`src/rtl/alu_issue_ctrl.sv`:
```
// Single-issue ALU controller: decodes one MIPS instruction, drives the ALU, captures the result two edges later.
// One instruction per 4 clocks best case; writeback holds stable under wb_ready backpressure, no new issue until it drains.
module alu_issue_ctrl #(
  parameter int CNT_W = 16
) (
  input  logic             clk,
  input  logic             rst_n,
  input  logic             instr_valid,
  input  logic [31:0]      instr,
  input  logic [31:0]      rs_data,
  input  logic [31:0]      rt_data,
  output logic             instr_ready,
  output logic [31:0]      alu_a,
  output logic [31:0]      alu_b,
  output logic [3:0]       alu_csig,
  input  logic [31:0]      alu_out,
  input  logic             alu_z,
  input  logic             alu_n,
  output logic             wb_valid,
  input  logic             wb_ready,
  output logic             wb_we,
  output logic [4:0]       wb_rd,
  output logic [31:0]      wb_data,
  output logic             wb_z,
  output logic             wb_n,
  output logic             illegal,
  output logic [CNT_W-1:0] retired
);

  typedef enum logic [1:0] {S_IDLE, S_EXEC, S_CAPT, S_WB} state_t;

  state_t           state_q, state_d;
  logic [31:0]      alu_a_q, alu_a_d, alu_b_q, alu_b_d;
  logic [3:0]       alu_csig_q, alu_csig_d;
  logic             wb_we_q, wb_we_d, wb_z_q, wb_z_d, wb_n_q, wb_n_d;
  logic [4:0]       wb_rd_q, wb_rd_d;
  logic [31:0]      wb_data_q, wb_data_d;
  logic             illegal_q, illegal_d;
  logic [CNT_W-1:0] retired_q, retired_d;

  logic        dec_legal, dec_we;
  logic [3:0]  dec_csig;
  logic [31:0] dec_a, dec_b, imm_sext, imm_zext;
  logic [4:0]  dec_rd;
  logic        accept;
  logic        unused_rs_field;

  // Source register indices come in pre-read as rs_data/rt_data.
  assign unused_rs_field = ^instr[25:21];
  assign imm_sext = {{16{instr[15]}}, instr[15:0]};
  assign imm_zext = {16'h0000, instr[15:0]};

  always_comb begin
    dec_legal = 1'b0;
    dec_we    = 1'b1;
    dec_csig  = 4'b0000;
    dec_a     = rs_data;
    dec_b     = rt_data;
    dec_rd    = instr[20:16];
    if (instr[31:26] == 6'h00) begin
      dec_rd    = instr[15:11];
      dec_legal = 1'b1;
      case (instr[5:0])
        6'h20: dec_csig = 4'b0110;
        6'h22: dec_csig = 4'b0101;
        6'h24: dec_csig = 4'b0001;
        6'h25: dec_csig = 4'b0000;
        6'h26: dec_csig = 4'b0010;
        6'h27: dec_csig = 4'b0111;
        6'h2A: dec_csig = 4'b1001;
        6'h18: dec_csig = 4'b1010;
        6'h00, 6'h02, 6'h03: begin
          dec_a = rt_data;
          dec_b = {27'd0, instr[10:6]};
          dec_csig = (instr[5:0] == 6'h00) ? 4'b0011 :
                     (instr[5:0] == 6'h02) ? 4'b0100 : 4'b1110;
        end
        default: dec_legal = 1'b0;
      endcase
    end else begin
      dec_legal = 1'b1;
      case (instr[31:26])
        6'h08: begin dec_csig = 4'b0110; dec_b = imm_sext; end
        6'h0A: begin dec_csig = 4'b1001; dec_b = imm_sext; end
        6'h0C: begin dec_csig = 4'b0001; dec_b = imm_zext; end
        6'h0D: begin dec_csig = 4'b0000; dec_b = imm_zext; end
        6'h0E: begin dec_csig = 4'b0010; dec_b = imm_zext; end
        6'h23: begin dec_csig = 4'b1101; dec_b = imm_sext; end
        6'h2B: begin dec_csig = 4'b1101; dec_b = imm_sext; dec_we = 1'b0; end
        default: dec_legal = 1'b0;
      endcase
    end
  end

  assign accept = instr_valid && instr_ready;

  always_ff @(posedge clk or negedge rst_n) begin
    if (!rst_n) state_q <= S_IDLE;
    else        state_q <= state_d;
  end

  always_comb begin
    state_d = state_q;
    case (state_q)
      S_IDLE:  if (accept && dec_legal) state_d = S_EXEC;
      S_EXEC:  state_d = S_CAPT;
      S_CAPT:  state_d = S_WB;
      S_WB:    if (wb_ready) state_d = S_IDLE;
      default: state_d = S_IDLE;
    endcase
  end

  always_comb begin
    instr_ready = (state_q == S_IDLE);
    wb_valid    = (state_q == S_WB);
  end

  always_comb begin
    alu_a_d    = alu_a_q;
    alu_b_d    = alu_b_q;
    alu_csig_d = alu_csig_q;
    wb_we_d    = wb_we_q;
    wb_rd_d    = wb_rd_q;
    wb_data_d  = wb_data_q;
    wb_z_d     = wb_z_q;
    wb_n_d     = wb_n_q;
    retired_d  = retired_q;
    illegal_d  = accept && !dec_legal;
    if (accept && dec_legal) begin
      alu_a_d    = dec_a;
      alu_b_d    = dec_b;
      alu_csig_d = dec_csig;
      wb_rd_d    = dec_rd;
      wb_we_d    = dec_we && (dec_rd != 5'd0);
    end
    // ALU result is registered, so it is valid on the edge leaving CAPT.
    if (state_q == S_CAPT) begin
      wb_data_d = alu_out;
      wb_z_d    = alu_z;
      wb_n_d    = alu_n;
    end
    if (wb_valid && wb_ready) retired_d = retired_q + CNT_W'(1);
  end

  always_ff @(posedge clk or negedge rst_n) begin
    if (!rst_n) begin
      alu_a_q    <= '0;
      alu_b_q    <= '0;
      alu_csig_q <= '0;
      wb_we_q    <= 1'b0;
      wb_rd_q    <= '0;
      wb_data_q  <= '0;
      wb_z_q     <= 1'b0;
      wb_n_q     <= 1'b0;
      illegal_q  <= 1'b0;
      retired_q  <= '0;
    end else begin
      alu_a_q    <= alu_a_d;
      alu_b_q    <= alu_b_d;
      alu_csig_q <= alu_csig_d;
      wb_we_q    <= wb_we_d;
      wb_rd_q    <= wb_rd_d;
      wb_data_q  <= wb_data_d;
      wb_z_q     <= wb_z_d;
      wb_n_q     <= wb_n_d;
      illegal_q  <= illegal_d;
      retired_q  <= retired_d;
    end
  end

  assign alu_a    = alu_a_q;
  assign alu_b    = alu_b_q;
  assign alu_csig = alu_csig_q;
  assign wb_we    = wb_we_q;
  assign wb_rd    = wb_rd_q;
  assign wb_data  = wb_data_q;
  assign wb_z     = wb_z_q;
  assign wb_n     = wb_n_q;
  assign illegal  = illegal_q;
  assign retired  = retired_q;

endmodule

```
`config.mk`:
```
export PLATFORM = asap7
export DESIGN_NAME = alu_issue_ctrl
export DESIGN_NICKNAME = d
export VERILOG_FILES = /design/src/rtl/alu_issue_ctrl.sv
export SDC_FILE = /design/constraint.sdc
export NUM_CORES = 1
export LEC_CHECK = 0
export ABC_AREA = 1
export BUFFER_PORTS_ARGS = -buffer_cell BUFx2_ASAP7_75t_R
export CAP_MARGIN = 20
export CORE_MARGIN = 1
export CORE_UTILIZATION = 45
export CORNER = TC
export DETAILED_ROUTE_END_ITERATION = 8
export PLACE_DENSITY = 0.68
export SYNTH_ARGS = -nofsm -noshare
export SYNTH_HDL_FRONTEND = slang
export SYNTH_SLANG_ARGS = --single-unit
```
`constraint.sdc`:
```
# times in ps, capacitances in fF
create_clock -name clk -period 495 [get_ports clk]
set_clock_uncertainty 15 [all_clocks]
set_input_delay 24.75 -clock clk [delete_from_list [all_inputs] [get_ports clk]]
set_output_delay 24.75 -clock clk [all_outputs]
set_load 10 [all_outputs]
```
# Yosys cells after proc, flatten, opt, wreduce, memory -nomap -nowiden
# Cells that the tools add are included.
classes:
  add_sub_neg: 1
  bitwise_logic: 0
  order_cmp: 0
  muxes: 19
  eq_ne: 22
  div_mod_pow: 0
  n_shift: 0
  reduce_logical: 17
  multipliers: 0
ops:
  columns: ["op", "count"]
  rows:
  - ["$mux W32", 4]
  - ["$pmux W32 S2", 1]
  - ["$eq A6 B6 Y1 const B", 9]
  - ["$pmux W4 S8", 1]
  - ["$eq A6 B4 Y1 const B", 5]
  - ["$pmux W4 S5", 1]
  - ["$add A16 B1 Y16 const B", 1]
  - ["$eq A6 B2 Y1 const B", 2]
  - ["$logic_not A6 Y1", 2]
  - ["$mux W4", 3]
  - ["$reduce_or A11 Y1", 1]
  - ["$pmux W2 S4", 1]
  - ["$reduce_or A7 Y1", 1]
  - ["$eq A6 B5 Y1 const B", 1]
  - ["$reduce_or A3 Y1", 2]
  - ["$logic_and A1 B1 Y1", 5]
  - ["$mux W1", 5]
  - ["$mux W5", 1]
  - ["$reduce_bool A5 Y1", 1]
  - ["$eq A2 B2 Y1 const B", 2]
  - ["$mux W2", 2]
  - ["$ne A2 B1 Y1 const B", 2]
  - ["$reduce_or A4 Y1", 1]
  - ["$eq A2 B1 Y1 const B", 1]
  - ["other kinds (4)", 4]
word_totals:
  memories: 0
  ram_bits: 0
  register_bits: 127
  wordCells: 70
  romBits: 0
  latchBits: 0
  input_bits: 134

# Longest topological paths before layout
# Gate-level depths: netlist of the first run.
logic_depth:
  depth_word: 7
  mapped_depth: 12

# Worst setup path before layout of the first run
# No wires, ideal clock.
synth_path:
  kind: "register -> register"
  startpoint: "register retired_q[3] (netlist: retired[3])"
  endpoint: "register retired_q[12] (netlist: retired[12])"
  n_path_buf: 0
  setup_time_ps: 18.9
  arrival_time_ps: 283.0
  path_stages_with_launch: 8
  required_time_ps: 461.1
  path_slack_ps: 178.1
  path_cell_list: "DFFASRHQNx1 > INVx1 > NAND3x1 > NOR3x1 > NAND3x1 > NOR2x1 > NAND2x1 > XOR2x2"
synth_via:
  elab_chain_cells: 1
synth_lines:
  columns: ["element", "line", "rtl"]
  rows:
  - ["from (decl)", "39", "logic [CNT_W-1:0] retired_q, retired_d;"]
  - ["from (signal assigned)", "167", "retired_q <= retired_d;"]
  - ["$add A16 B1 Y16", "142", "if (wb_valid && wb_ready) retired_d = retired_q + CNT_W'(1);"]
# Every way passes these cells.
# A chain may end at the register's enable or synchronous reset.

# Worst setup path after layout of the first run
layout_path:
  startpoint: "register state_q[1]"
  endpoint: "register alu_b_q[5] (netlist: alu_b[5])"
layout_via:
  elab_chain_cells: 3
layout_lines:
  columns: ["element", "line", "rtl"]
  rows:
  - ["from (decl)", "32", "state_t state_q, state_d;"]
  - ["from (signal assigned)", "99", "else state_q <= state_d;"]
  - ["$logic_not A2 Y1", "114", "instr_ready = (state_q == S_IDLE);"]
  - ["$logic_and A1 B1 Y1", "95", "assign accept = instr_valid && instr_ready;"]
  - ["$logic_and A1 B1 Y1", "129", "if (accept && dec_legal) begin"]
  - ["to (signal assigned)", "159", "alu_b_q <= alu_b_d;"]
  - ["to (decl)", "33", "logic [31:0] alu_a_q, alu_a_d, alu_b_q, alu_b_d;"]
# Every way passes these cells.

==> results of run 1 <==
==> through the flow <==
step	cells	total power [mW]	hold WS, ps
3_3_place_gp	1404	1.641	36.96
4_1_cts	1725	2.068	-27.31
3_5_place_dp	1404	1.648	37.11
2_1_floorplan	1068	1.432	-11.41
6_report	1803	2.082	2.562
5_1_grt	1803	2.140	0.01936
==> synth_stat cells (all sizes together) <==
| cell type | count | share of area |
|---|---|---|
| INV | 175 | 0.064 |
| NOR2 | 150 | 0.11 |
| DFFASRHQN | 127 | 0.40 |
| AOI21 | 90 | 0.087 |
| NAND2 | 85 | 0.063 |
| OA21 | 72 | 0.061 |
| OAI21 | 68 | 0.066 |
| BUF | 54 | 0.038 |
| AND3 | 32 | 0.023 |
| AO21 | 23 | 0.017 |
| NOR3 | 17 | 0.023 |
| OR3 | 12 | 0.0087 |
| XOR2 | 12 | 0.016 |
| NAND3 | 8 | 0.012 |
| AND2 | 7 | 0.0051 |
| AO22 | 5 | 0.0054 |
| OR2 | 2 | 0.0014 |
| OR4 | 2 | 0.0017 |
| TIEHI | 1 | 0.00036 |
==> per-layer routing <==
metal / vias up / track usage
M1: 4271 / -
M2: 5890 / 0.2489
M3: 736 / 0.2328
M4: 163 / 0.03835
M5: 0 / 0.03464
M6: 0 / 0
M7: - / 0
==> layout make-up <==
type,count,area [sq um],area share
clock buffer,17,3.368,0.01884
sequential,127,48.14,0.2694
inverter,175,7.742,0.04332
clock inverter,15,2.974,0.01664
tie,127,5.555,0.03108
timing repair buffer,637,47.25,0.2644
multi-input combinational,585,60.20,0.3368
tap,120,3.499,0.01958
==> flip-flops by register name (all words and copies together) (netlist names) <==
| name | count |
|---|---|
| alu_a | 32 |
| alu_b | 32 |
| wb_data | 32 |
| retired | 16 |
| wb_rd | 5 |
| alu_csig | 4 |
| state_q | 2 |
| illegal | 1 |
| wb_n | 1 |
| wb_we | 1 |
| wb_z | 1 |
==> logic make-up (layout without fill, tap and decap cells) <==
kind of cell,count (synthesis),after routing,synth area share
xor+xnor,12,12,0.01595
compound gates,258,258,0.2357
buf+inv,229,844,0.1017
other cells,1,127,0.0003625
flops,127,127,0.3990
simple gates,315,315,0.2472
==> path summary, 6_finish.rpt <==
path | slack (ps) | startpoint | cells after the start | endpoint
min in group asynchronous | 15 | rst_n | 6 | wb_data[17]
max in group asynchronous | 374 | rst_n | 6 | alu_a[6]
hold reg to reg | 49 | retired[13] | 1 | retired[13]
hold / removal | 3 | rt_data[30] | 7 | alu_b[30]
setup / recovery | 117 | state_q[1] | 6 | alu_b[5]
setup reg to reg | 117 | state_q[1] | 6 | alu_b[5]
==> worst max-delay path, cell delays in order (launching register included) <==
cell	delay, ps
DFFASRHQNx1	78
AND3x1	86
INVx1	71
BUFx6f	47
OAI21x1	24
OAI21x1	14
BUFx2	23
==> repair_timing <==
| action | 4_1_cts | 5_1_grt |
|---|---|---|
| hold buffers | 289 | 78 |
| endpoints found under the setup margin | 0 | 0 |
| hold endpoints to repair | 194 | 56 |
==> report_power, final <==
group / total [mW] / switching, mW / internal (mW)
sequential: 0.532 / 0.0612 / 0.471
combinational: 1.22 / 0.841 / 0.383
clock: 0.326 / 0.163 / 0.163
==> results.tsv, run 1 <==
stage	metric	value	unit
route	via_per_inst	6.134	
final_layout	final_util	0.6765	
clocking	clk_pin_slew_worst_paths	17	ps
clocking	numCtsBuffers	17	
floorplanning	core-area	264.2	sq um
floorplanning	die_area	337.6	sq um
clocking	cts.sink_count	127	
final_layout	final_cell_mix	620 x BUFx2, 171 x INVx1, 147 x NOR2x1	
timing	tns	0	ps
clocking	clk_latency	87	ps
power_and_ir_drop	leakage	134.7	nW
final_layout	final_common_cell	BUFx2	
worst_setup_path	arrival	442	ps
run	maxCapViolCount	0	
worst_hold_path	hold_path_class	in -> reg	
timing	worst_pin_slew	190.5	ps
clocking	cts.path.max_buffers	2	
timing	post-route-period-util	0.7636	
route	dr_wl_m3	1.685	mm
clocking	cts_root_buf	BUFx4	
route	m2_length	1.106	mm
route	wl_per_cell	1.835	um
yosys	synthCells	942	
floorplanning	boundaryPins	261	
worst_setup_path	critPathKind	reg -> reg	
global_routing	grtUsageTotal	0.1131	
timing	fin_crit	378.0	ps
placed_design	port_buffers	255	
global_routing	grt_max_degree	85	
route	dr.pass1.iters	4	
placed_design	hpwl	2.199	mm
route	drt-total-wl	3.308	mm
global_routing	grt_pass1_vias	9949	
final_layout	drive_gt1_frac	0.4587	
yosys	synth_area_per_cell	0.1281	sq um
timing	hold_viol_final	0	
final_layout	num_antenna_cells	0	
global_routing	grt_pass1_wl	4.962	mm
clocking	cts-htree-levels	4	
timing	setup_viol	0	
floorplanning	die_h	18.38	um
route	highest-signal-layer	M5	
route	ant_nets	0	
yosys	ys_ff_latch	127	
final_layout	stdcell_area	178.7	sq um
route	route.detailed.drc	0	
timing	worst_slack	117.0	ps
timing	slew_headroom	0.4046	
worst_setup_path	crit_fanout	17	
placed_design	gp_congestion	0.5591	
worst_setup_path	cp.required	559	ps
final_layout	finalNetCount	1804	
floorplanning	die_x	18.38	um
yosys	synthesis.area	120.7	sq um
floorplanning	rows	60	
power_and_ir_drop	power_density	11650	nW/um^2
worst_setup_path	cp-end-kind	register	
global_routing	grt_overflow	0	
final_layout	area_growth_syn_to_layout	48.13	%
yosys	ys_warn_count	1	
worst_setup_path	critPathLaunchType	register	
yosys	ys_seq_area_frac	0.3990	
clocking	postCtsSetupRepairBufs	0	
power_and_ir_drop	ir_drop	0.008492	V
timing	timing.fmax	2.646	GHz
route	wl_m4	367	um
route	drtIter0Drc	235	
route	vias	11060	
final_layout	fillCellCount	1376	
floorplanning	start_util	0.4567	
placed_design	place_ws	83.84	ps
timing	rsz0062_at_grt	false	
timing	slew_violations	0	
run_status	status	finished, final reports clean	
placed_design	dpl_cell_area	145.5	sq um
clocking	cts_tree	done	
yosys	synthDistinctLibCells	27	
Note: power is estimated with default switching activity, not from simulation.
==> run 2: changes to the inputs <==
==> constraint.sdc (replaced) <==
# times in ps, capacitances in fF
create_clock -name clk -period 380 [get_ports clk]
set_clock_uncertainty 15 [all_clocks]
set_input_delay 19 -clock clk [delete_from_list [all_inputs] [get_ports clk]]
set_output_delay 19 -clock clk [all_outputs]
set_load 10 [all_outputs]
==> run 2 against run 1 <==
  * The run now ends with negative hold slack unresolved
  * Critical path depth rose by 1
  * Maximum frequency rose by 16%
  * Highest routed layer is now M7
  * Die area did not move
  * Hold slack got worse by 3.7 ps
  * Total power rose by 31%
  * Critical endpoint is now retired[12]
==> results.tsv, run 2 (synthesized netlist as in run 1, its figures left out) <==
stage	metric	value	unit	change
run_status	status	finished, violations left		was finished, final reports clean
run_status	violations	negative hold slack		
final_layout	finalNetCount	1865		was 1804
timing	setup_viol	0		unchanged
clocking	cts.sink_count	127		unchanged
worst_setup_path	critPathLaunchType	register		unchanged
global_routing	grtUsageTotal	0.1152		was 0.1131
timing	worst_pin_slew	256.8	ps	was 190.5 ps
power_and_ir_drop	leakage	142.0	nW	was 134.7 nW
clocking	clk_latency	84	ps	was 87 ps
timing	tns	0	ps	unchanged
placed_design	hpwl	2.256	mm	was 2.199 mm
route	dr.pass1.iters	4		unchanged
floorplanning	boundaryPins	261		unchanged
worst_setup_path	cp.required	430	ps	was 559 ps
worst_setup_path	crit_fanout	6		was 17
final_layout	final_common_cell	BUFx2		unchanged
timing	fin_hold_ws	-1.091	ps	was 2.562 ps
placed_design	port_buffers	255		unchanged
power_and_ir_drop	power_density	14900	nW/um^2	was 11650 nW/um^2
route	ant_nets	0		unchanged
final_layout	register_area	48.14	sq um	unchanged
placed_design	dp_cells	1417		was 1404
clocking	numCtsBuffers	17		unchanged
clocking	clk_pin_slew_worst_paths	19	ps	was 17 ps
clocking	cts-htree-levels	4		unchanged
timing	rsz0062_at_grt	false		unchanged
worst_setup_path	cp-end-kind	register		unchanged
route	via_per_inst	6.054		was 6.134
global_routing	grt_pass1_vias	10091		was 9949
route	wl_per_cell	1.859	um	was 1.835 um
power_and_ir_drop	ir_drop	0.01148	V	was 0.008492 V
timing	slew_violations	0		unchanged
final_layout	fillCellCount	1351		was 1376
final_layout	final_util	0.6950		was 0.6765
placed_design	gp_congestion	0.5579		was 0.5591
timing	fin_crit	324.8	ps	was 378.0 ps
worst_hold_path	hold_path_class	in -> reg		unchanged
global_routing	grt_overflow	0		unchanged
floorplanning	die_area	337.6	sq um	unchanged
final_layout	area_growth_syn_to_layout	52.18	%	was 48.13%
final_layout	num_antenna_cells	0		unchanged
final_layout	final_cell_mix	669 x BUFx2, 171 x INVx1, 147 x NOR2x1		was 620 x BUFx2, 171 x INVx1, 147 x NOR2x1
run	maxCapViolCount	0		unchanged
global_routing	grt_pass1_wl	5.035	mm	was 4.962 mm
clocking	ctsResizeCount	0		
final_layout	multi_input_area	60.20	sq um	unchanged
floorplanning	core-area	264.2	sq um	unchanged
timing	post-route-period-util	0.8547		was 0.7636
route	route.detailed.drc	0		unchanged
floorplanning	start_util	0.4567		unchanged
route	drt-total-wl	3.465	mm	was 3.308 mm
route	drtIter0Drc	274		was 235
timing	hold_viol_final	1		was 0
floorplanning	die_x	18.38	um	unchanged
final_layout	stdcell_count	1864		was 1803
clocking	cts.path.max_buffers	2		unchanged
route	vias	11284		was 11060
global_routing	grt_max_degree	54		was 85
clocking	cts_root_buf	BUFx4		unchanged
final_layout	drive_gt1_frac	0.4776		was 0.4587
timing	slew_headroom	0.1974		was 0.4046
floorplanning	rows	60		unchanged
worst_setup_path	critPathKind	reg -> reg		unchanged
clocking	cts_tree	done		unchanged
worst_setup_path	arrival	375	ps	was 442 ps
floorplanning	die_h	18.38	um	unchanged
timing	timing.fmax	3.079	GHz	was 2.646 GHz
==> run 2: cell count changes in the layout (fill, tap and decap cells not counted) <==
cell	change
BUFx2	+49
INVx6	-1
INVx5	+1
BUFx3	+7
BUFx8	-1
BUFx6f	+6
INVx3	-1
INVx4	+1
==> run 2: final timing paths <==
check	start	end	slack (ps)	cells past startpoint
min in group asynchronous	rst_n	alu_b[21]	13	6
setup / recovery	state_q[1]	retired[12]	55	7
max in group asynchronous	rst_n	alu_b[24]	253	5
setup reg to reg	state_q[1]	retired[12]	55	7
hold / removal	instr[1]	alu_csig[2]	-1	6
hold reg to reg	retired[13]	retired[13]	47	1
==> run 2: through the flow <==
| stage | instance area, sq um | hold WS [ps] | power, mW | setup slack [ps] |
|---|---|---|---|---|
| floorplan | 126.2 | -17.16 | 1.866 | 63.10 |
| detailed placement | 147.0 | 31.36 | 2.153 | 27.31 |
| CTS | 174.6 | -34.85 | 2.705 | 57.28 |
| global placement | 147.0 | 31.21 | 2.143 | 34.68 |
| finish | 183.6 | -1.091 | 2.737 | 55.21 |
| global route | 183.6 | 0.7780 | 2.813 | 39.48 |
==> run 2: timing repair <==
| item | in CTS | in global routing |
|---|---|---|
| setup buffers | 0 | 0 |
| hold buffers | 291 | 124 |
| endpoints found under the hold margin | 166 | 70 |
==> run 2: power by group <==
group          total (mW)  internal (mW)  leakage, nW  switching, mW
registers           0.694          0.614         21.8         0.0808
logic                1.62          0.512          113           1.11
clock network       0.425          0.212         7.28          0.212
total                2.74           1.34          142           1.40
==> run 2: critical path, stage by stage (launching register included) <==
cell and delay [ps]:
DFFASRHQNx1 79, NOR3x1 40, NAND3x1 40, NOR3x1 31, NAND3x1 29, NOR2x1 28, NAND2x1 19, XOR2x2 24
==> run 2: layer usage <==
layer / part of all wire / up-vias / wire length (um) / track usage
M4: 0.10 / 145 / 353 / 0.03365
M5: 0.039 / 2 / 135 / 0.03358
M2: 0.32 / 6018 / 1113 / 0.2454
M1: - / 4393 / - / -
M6: 0.00029 / 2 / 1 / 0
M3: 0.54 / 724 / 1859 / 0.2489
M7: 0.00058 / - / 2 / 0
==> run 2: layout make-up <==
class                           instances  share of cell area
Multi-Input combinational cell        585              0.3279
Timing Repair Buffer                  698              0.2839
Sequential cell                       127              0.2622
Inverter                              175             0.04216
Tie cell                              127             0.03025
Tap cell                              120             0.01906
Clock buffer                           17             0.01834
Clock inverter                         15             0.01620
